--- config.mk ---
export PLATFORM = ihp-sg13g2
export DESIGN_NAME = product_bcd_flat
export DESIGN_NICKNAME = d
export VERILOG_FILES = /design/src/rtl/product_bcd_if.sv /design/src/rtl/product_bcd.sv /design/src/flat_wrapper.sv
export SDC_FILE = /design/constraint.sdc
export NUM_CORES = 1
export LEC_CHECK = 0
export BUFFER_PORTS_ARGS = -buffer_cell sg13g2_buf_4
export CAP_MARGIN = 40
export CORE_AREA = 24 24 96 127
export DETAILED_ROUTE_END_ITERATION = 10
export DIE_AREA = 0 0 120 151
export PLACE_DENSITY = 0.75
export SKIP_CTS_REPAIR_TIMING = 1
export SKIP_LAST_GASP = 1
export SLEW_MARGIN = 20
export SYNTH_ARGS = -nofsm -noshare
export SYNTH_HDL_FRONTEND = slang
export SYNTH_SLANG_ARGS = --single-unit
--- constraint.sdc ---
create_clock -name clk -period 1.05 [get_ports clk]
set_input_delay 0.0525 -clock clk [delete_from_list [all_inputs] [get_ports clk]]
set_output_delay 0.0525 -clock clk [all_outputs]
set_load 0.05 [all_outputs]
--- src/rtl/product_bcd_if.sv ---
// Handshake and result bundle between the Booth product source and the BCD converter.
// Master drives start/bin; slave returns busy/done and the registered sign + BCD digits.
interface product_bcd_if;
   logic       start;
   logic [7:0] bin;
   logic       busy;
   logic       done;
   logic       sign;
   logic [3:0] hundreds;
   logic [3:0] tens;
   logic [3:0] ones;

   modport master (
      output start,
      output bin,
      input  busy,
      input  done,
      input  sign,
      input  hundreds,
      input  tens,
      input  ones
   );

   modport slave (
      input  start,
      input  bin,
      output busy,
      output done,
      output sign,
      output hundreds,
      output tens,
      output ones
   );
endinterface

--- src/rtl/product_bcd.sv ---
// Signed 8-bit to sign + 3-digit BCD via double dabble, one bit per clock; done 8 edges after start.
// start is only honoured in IDLE (no queueing); results hold until the next conversion completes.
module product_bcd (
   input  logic         clk,
   input  logic         rst,
   product_bcd_if.slave bus
);

   typedef enum logic [1:0] {
      IDLE  = 2'd0,
      SHIFT = 2'd1,
      DONE  = 2'd2
   } state_t;

   state_t      state_q,    state_d;
   logic [7:0]  mag_q,      mag_d;
   logic [11:0] scratch_q,  scratch_d;
   logic [2:0]  count_q,    count_d;
   logic        sign_r_q,   sign_r_d;
   logic        busy_q,     busy_d;
   logic        done_q,     done_d;
   logic        sign_q,     sign_d;
   logic [3:0]  hundreds_q, hundreds_d;
   logic [3:0]  tens_q,     tens_d;
   logic [3:0]  ones_q,     ones_d;

   logic [11:0] adjusted;
   logic [19:0] shifted;

   function automatic logic [3:0] add3(input logic [3:0] digit);
      return (digit >= 4'd5) ? digit + 4'd3 : digit;
   endfunction

   // Magnitude never exceeds 128, so no digit reaches 10 before its adjust.
   always_comb begin
      adjusted = {add3(scratch_q[11:8]), add3(scratch_q[7:4]), add3(scratch_q[3:0])};
      shifted  = {adjusted, mag_q} << 1;
   end

   always_comb begin
      state_d    = state_q;
      mag_d      = mag_q;
      scratch_d  = scratch_q;
      count_d    = count_q;
      sign_r_d   = sign_r_q;
      sign_d     = sign_q;
      hundreds_d = hundreds_q;
      tens_d     = tens_q;
      ones_d     = ones_q;

      unique case (state_q)
         IDLE: begin
            if (bus.start) begin
               sign_r_d  = bus.bin[7];
               // 8-bit negate equals the 9-bit negate truncated: -128 maps to 128.
               mag_d     = bus.bin[7] ? (8'd0 - bus.bin) : bus.bin;
               scratch_d = 12'd0;
               count_d   = 3'd0;
               state_d   = SHIFT;
            end
         end
         SHIFT: begin
            scratch_d = shifted[19:8];
            mag_d     = shifted[7:0];
            count_d   = count_q + 3'd1;
            if (count_q == 3'd7) begin
               sign_d     = sign_r_q;
               hundreds_d = shifted[19:16];
               tens_d     = shifted[15:12];
               ones_d     = shifted[11:8];
               state_d    = DONE;
            end
         end
         DONE: begin
            state_d = IDLE;
         end
         default: begin
            state_d = IDLE;
         end
      endcase

      busy_d = (state_d != IDLE);
      done_d = (state_d == DONE);
   end

   always_ff @(posedge clk or posedge rst) begin
      if (rst) begin
         state_q    <= IDLE;
         mag_q      <= 8'd0;
         scratch_q  <= 12'd0;
         count_q    <= 3'd0;
         sign_r_q   <= 1'b0;
         busy_q     <= 1'b0;
         done_q     <= 1'b0;
         sign_q     <= 1'b0;
         hundreds_q <= 4'd0;
         tens_q     <= 4'd0;
         ones_q     <= 4'd0;
      end else begin
         state_q    <= state_d;
         mag_q      <= mag_d;
         scratch_q  <= scratch_d;
         count_q    <= count_d;
         sign_r_q   <= sign_r_d;
         busy_q     <= busy_d;
         done_q     <= done_d;
         sign_q     <= sign_d;
         hundreds_q <= hundreds_d;
         tens_q     <= tens_d;
         ones_q     <= ones_d;
      end
   end

   assign bus.busy     = busy_q;
   assign bus.done     = done_q;
   assign bus.sign     = sign_q;
   assign bus.hundreds = hundreds_q;
   assign bus.tens     = tens_q;
   assign bus.ones     = ones_q;

endmodule

--- src/flat_wrapper.sv ---
// flat-port wrapper written by rule: the top's interface ports become plain ports
module product_bcd_flat 
  (clk, rst, bus_start, bus_bin, bus_busy, bus_done, bus_sign, bus_hundreds, bus_tens, bus_ones);
  product_bcd_if bus_i ();
  input  logic clk;
  input  logic rst;
  input wire logic [$bits(bus_i.start)-1:0] bus_start;
  input wire logic [$bits(bus_i.bin)-1:0] bus_bin;
  output wire logic [$bits(bus_i.busy)-1:0] bus_busy;
  output wire logic [$bits(bus_i.done)-1:0] bus_done;
  output wire logic [$bits(bus_i.sign)-1:0] bus_sign;
  output wire logic [$bits(bus_i.hundreds)-1:0] bus_hundreds;
  output wire logic [$bits(bus_i.tens)-1:0] bus_tens;
  output wire logic [$bits(bus_i.ones)-1:0] bus_ones;
  assign bus_i.start = bus_start;
  assign bus_i.bin = bus_bin;
  assign bus_busy = bus_i.busy;
  assign bus_done = bus_i.done;
  assign bus_sign = bus_i.sign;
  assign bus_hundreds = bus_i.hundreds;
  assign bus_tens = bus_i.tens;
  assign bus_ones = bus_i.ones;
  product_bcd u_core (.clk(clk), .rst(rst), .bus(bus_i));
endmodule
==> results of run 1 <==
==> final timing paths <==
path | cells past startpoint | to
min | 3 | u_core.mag_q[7]$_DFFE_PP0P_
max | 4 | u_core.bus.hundreds[1]$_DFFE_PP0P_
min reg2reg | 2 | u_core.mag_q[4]$_DFFE_PP0P_
min in group asynchronous | 2 | u_core.mag_q[5]$_DFFE_PP0P_
max in group asynchronous | 3 | u_core.state_q[0]$_DFF_PP0_
max reg2reg | 4 | u_core.bus.hundreds[1]$_DFFE_PP0P_
==> critical path, cell delays in order, from the launching register on <==
cell and delay, ns:
dfrbpq_1 0.18, nor2b_2 0.10, and4_1 0.20, buf_1 0.18, mux2_1 0.20
==> logic make-up after synthesis <==
family | synth area share (%)
AO/OA/AOI/OAI | 16.8
AND/OR/NAND/NOR | 13.6
flip-flops | 55.4
buffers and inverters | 5.29
XOR/XNOR | 3.28
multiplexers | 5.64
==> flip-flops by register name (all words and copies together) (netlist names), 3 cells and up <==
register and count:
u_core.scratch_q 12, u_core.count_q 3, u_core.bus.hundreds 4, u_core.bus.ones 4, u_core.bus.tens 4, u_core.mag_q 8
==> final cells by class <==
type | instances | area [um^2]
inverter | 14 | 78.0
timing repair buffer | 45 | 579
clock buffer | 16 | 181
multi-input combinational | 133 | 1390
fill | 388 | 2890
sequential | 40 | 1960
==> Yosys cell counts <==
master	n	area, um^2
dfrbpq_1	40	1960
o21ai_1	25	227
nand2_1	16	116
nor2_1	16	116
inv_1	14	76.2
a22oi_1	12	130
mux2_1	11	200
a21oi_1	9	81.6
nor2b_1	5	45.4
a21oi_2	4	58.1
a221oi_1	4	58.1
or2_1	4	36.3
xnor2_1	4	58.1
xor2_1	4	58.1
a21o_1	3	38.1
buf_1	3	21.8
buf_8	3	70.8
nand2b_1	3	27.2
nor3_1	3	27.2
and2_1	2	18.1
buf_2	2	18.1
nand3_1	2	18.1
nand4_1	2	21.8
and4_1	1	14.5
nor2b_2	1	12.7
or3_1	1	12.7
or4_1	1	14.5
==> stage by stage <==
stage | hold WS (ns) | area (um^2) | std cells | setup WS [ns]
after floorplan | 0.157 | 3540 | 195 | 0.0541
after global placement | 0.258 | 4000 | 232 | 0.0552
after detailed placement | 0.253 | 4000 | 232 | 0.0601
after CTS | 0.0161 | 4190 | 248 | 0.0495
after global routing | 0.0202 | 4190 | 248 | 0.00776
final | 0.0259 | 4190 | 248 | 0.0644
==> layer usage <==
| layer | track usage (%) | routed length (um) |
|---|---|---|
| Metal2 | 12.2 | 3130 |
| Metal3 | 7.04 | 2430 |
| Metal4 | 0 | 46 |
| Metal5 | 0 | 0 |
==> power by group through the flow <==
stage          clock network (uW)  logic, uW  registers, uW
4_1_cts                       751       2120           3300
5_1_grt                       828       2320           3370
2_1_floorplan                   0       1100           3660
6_report                      730       2100           3300
3_3_place_gp                    0       2080           3320
3_5_place_dp                    0       2110           3320
==> results.yml, run 1 <==
global_routing:
  grt_pass1_wl_mm: 9.18
  antenna_found_initial: 0
  grt_max_degree: 9
  overflow: 0
  first_global_vias: 1519
  grt_use_total_pct: 4.65
power:
  power_frac_comb_pct: 34.3
  clkPwrFrac_pct: 11.9
  power_uw: 6130
  power_leakage_uw: 0.204
  power.internal_uw: 4260
  vdd_ir_drop_max_v: 0.00798
  p_switching_uw: 1870
  power.density_nw_per_um2: 1460
  seq_power_share_pct: 53.8
  switching_share_pct: 30.5
die:
  die_x_um: 120
  rows: 26
  fp.dieArea_um2: 18100
  core_area_um2: 7080
  tap_cells: 0
  initial_core_util_pct: 50.0
  die_h_um: 151
  num_io_pins: 26
cells_and_area:
  final_common_cell: "dfrbpq_1"
  fin_nets: 254
  mostFrequentLayoutCells: "dfrbpq_1, buf_4, o21ai_1"
  fin_util_pct: 59.2
  antennaDiodeCount: 0
  drive_above_1_share_pct: 19.4
  syn2layout_area_growth_pct: 18.5
setup_path:
  path_max_fanout: 7
  cp.arrival_ns: 1.09
  cp.required_ns: 1.15
  cp-start-kind: "flop"
  r2r_start: "u_core.state_q[0]$_DFF_PP0_"
  crit_path_end_kind: "flop"
  crit_start: "u_core.state_q[0]$_DFF_PP0_"
  reg2reg_slack_ns: 0.06
  crit_type: "flop to flop"
sta:
  fin_setup_tns_ns: 0
  setup_violations: 0
  final.period_utilization_pct: 93.9
  drv_fanout: 0
  slew_violations: 0
  max_freq_ghz: 1.01
  worst_pin_slew_ns: 0.261
  min_period_ns: 0.986
  rsz0062_at_grt: "false"
  final.setup_skew_ns: 0.00406
  slew_headroom_pct: 89.6
  hold_violations: 0
clock_network:
  cts_root_buf: "buf_4"
  insertion_delay_ns: 0.22
  tritoncts: "done"
  clkTransAtPathRegs_ns: 0.04
  cts_sinks: 40
  cts_buffers: 9
  clockBufferDepth: 2
  htreeDepth: 3
min_path:
  hold_path.class: "input pin to flop"
  hp-start: "bus_bin[7]"
routing:
  drc_errors: 0
  dr.pass1.iters: 4
  drtAntennaViolNets: 0
  vias: 1493
  wl_mm: 5.61
  drt_iter0_drc: 131
  wire_per_inst_um: 22.6
  routed_via_density: 6.02
run:
  maxCapViolations: 0
yosys:
  post_synth.cell_area_avg_um2: 18.1
  ys_types: 27
  ys_seq_area_share_pct: 55.4
  syn_area_um2: 3540
  syn-num-nets: 206
  synth_seq_cells: 40
  ys_warn_count: 1
  syn_inst: 195
placement:
  portBuffers: 25
  dp_hpwl_mm: 4.29
  gp_congestion: 0.500
run_status:
  status: "complete, no violations"
Note: power is estimated with default switching activity, not from simulation.
==> run 2: changes to the inputs <==
Settings changed: CORE_AREA 24 24 96 127 to 24 24 90 119, CTS_CLUSTER_SIZE from default to 5, DIE_AREA 0 0 120 151 to 0 0 114 143, PLACE_DENSITY 0.75 to 0.83.
Clock period 1.05 ns to 1.2 ns, I/O delays scaled along.
==> run 2 against run 1 <==
  * Count of clock-buffer cells in the layout fell by 7
  * Global-route usage rose by 0.22 points
  * Clock power fell by 26%
  * Setup slack improved by 0.094 ns
  * Fmax fell by 5.4%
  * Combinational power fell by 15%
  * Sequential power fell by 12%
==> results.yml, run 2 (same netlist as run 1, synthesis figures left out) <==
sta:
  fin_setup_tns_ns: 0
  rsz0062_at_grt: "false"
  drv_fanout: 0
  slew_violations: 0
  setup_violations: 0
  slew_headroom_pct: 89.0
  final.setup_skew_ns: 0.00608
  max_freq_ghz: 0.960
  final.period_utilization_pct: 86.8
  setup_slack_ns: 0.158
  min_period_ns: 1.04
  hold_violations: 0
  worst_pin_slew_ns: 0.276
setup_path:
  cp.required_ns: 1.30
  path_max_fanout: 8
  crit_path_end_kind: "flop"
  cp.arrival_ns: 1.14
  worst_r2r_path_depth: 5
  r2r-end: "u_core.mag_q[7]$_DFFE_PP0P_"
  reg2reg_slack_ns: 0.16
  r2r_start: "u_core.bus.done$_DFF_PP0_"
  cp-start-kind: "flop"
  crit_type: "flop to flop"
run:
  maxCapViolations: 0
routing:
  vias: 1445
  dr.pass1.iters: 4
  wire_per_inst_um: 22.5
  drtAntennaViolNets: 0
  routed_via_density: 6.05
  wl_mm: 5.39
  drt_iter0_drc: 121
  drc_errors: 0
die:
  fp.dieArea_um2: 16300
  die_x_um: 114
  tap_cells: 0
  core_area_um2: 5970
  num_io_pins: 26
  die_h_um: 143
  rows: 24
  initial_core_util_pct: 59.3
power:
  vdd_ir_drop_max_v: 0.00748
  power.density_nw_per_um2: 1290
  power_leakage_uw: 0.143
placement:
  pre_cts_ws_ns: 0.169
  portBuffers: 25
  dp_hpwl_mm: 4.24
  gp_congestion: 0.488
cells_and_area:
  largest_register_ffs: 12
  fin_nets: 252
  mostFrequentLayoutCells: "dfrbpq_1, buf_4, o21ai_1"
  top_register: "u_core.scratch_q"
  final_common_cell: "dfrbpq_1"
  syn2layout_area_growth_pct: 15.3
  fillerInstances: 289
  largestRegisters: "u_core.scratch_q (12), u_core.mag_q (8)"
  antennaDiodeCount: 0
  drive_above_1_share_pct: 18.0
min_path:
  min_path_cells: 3
  holdPathEnd: "u_core.mag_q[7]$_DFFE_PP0P_"
  hold_path.class: "input pin to flop"
  hp-start: "bus_bin[7]"
global_routing:
  grt_pass1_wl_mm: 8.80
  first_global_vias: 1429
  grt_max_degree: 9
  antenna_found_initial: 0
  grt_use_total_pct: 4.88
  overflow: 0
clock_network:
  cts_sinks: 40
  insertion_delay_ns: 0.22
  clkTransAtPathRegs_ns: 0.04
  tritoncts: "done"
  htreeDepth: 3
  clockBufferDepth: 2
  cts_root_buf: "buf_4"
  cts_buffers: 9
run_status:
  status: "complete, no violations"
run 2: cell count changes in the layout (fill, tap and decap cells not counted):
cell      previous run  this run
buf_1               20        14
buf_2                3         2
inv_2                1         0
inv_1               13        14
buf_8                4         1
buf_4               34        35
dfrbpq_2             1         0
dfrbpq_1            39        40
run 2: how the worst max path moves through the flow:
stage | cells past startpoint | end | slack (ns) | start
after floorplan | 6 | u_core.bus.hundreds[2]$_DFFE_PP0P_ | 0.13 | u_core.bus.done$_DFF_PP0_
after global placement | 5 | u_core.scratch_q[9]$_DFFE_PP0P_ | 0.15 | u_core.bus.done$_DFF_PP0_
after detailed placement | 5 | u_core.scratch_q[1]$_DFFE_PP0P_ | 0.17 | u_core.bus.done$_DFF_PP0_
after CTS | 5 | u_core.scratch_q[9]$_DFFE_PP0P_ | 0.15 | u_core.bus.done$_DFF_PP0_
after global routing | 5 | u_core.mag_q[1]$_DFFE_PP0P_ | 0.03 | u_core.bus.done$_DFF_PP0_
final | 5 | u_core.mag_q[7]$_DFFE_PP0P_ | 0.16 | u_core.bus.done$_DFF_PP0_
run 2: power by group:
part	switching (uW)	internal, uW
Combinational	1040	747
Clock	267	274
Sequential	298	2610
Total	1610	3630
run 2: metal layers:
| layer | track usage [%] | up-vias | wire length (um) |
|---|---|---|---|
| Metal1 | - | 800 | - |
| Metal2 | 12.9 | 622 | 2950 |
| Metal3 | 7.29 | 23 | 2360 |
| Metal4 | 0 | 0 | 73 |
| Metal5 | 0 | - | 0 |
run 2: cell type report:
cell class | count | area, um^2 | area share, %
repair buffers | 43 | 521 | 12.8
flip-flops and latches | 40 | 1960 | 48.1
clock buffers | 9 | 131 | 3.20
inverters | 14 | 76.2 | 1.87
multi-input cells | 133 | 1390 | 34.1
run 2: through the flow:
stage	power [uW]	instances	hold slack, ns	area (um^2)	utilization [%]
final	5240	239	0.0389	4080	68.3
after global routing	5550	239	0.0382	4080	68.3
after CTS	5270	239	0.0341	4080	68.3
after detailed placement	4730	230	0.261	3950	66.1
after global placement	4690	230	0.262	3950	66.1
after floorplan	4170	195	0.164	3540	-
run 2: critical path: stages, from the launching register on:
cell and delay [ns]:
dfrbpq_1 0.20, buf_1 0.14, nor2b_1 0.09, nor2b_1 0.28
nand4_1 0.16, nand2_1 0.06
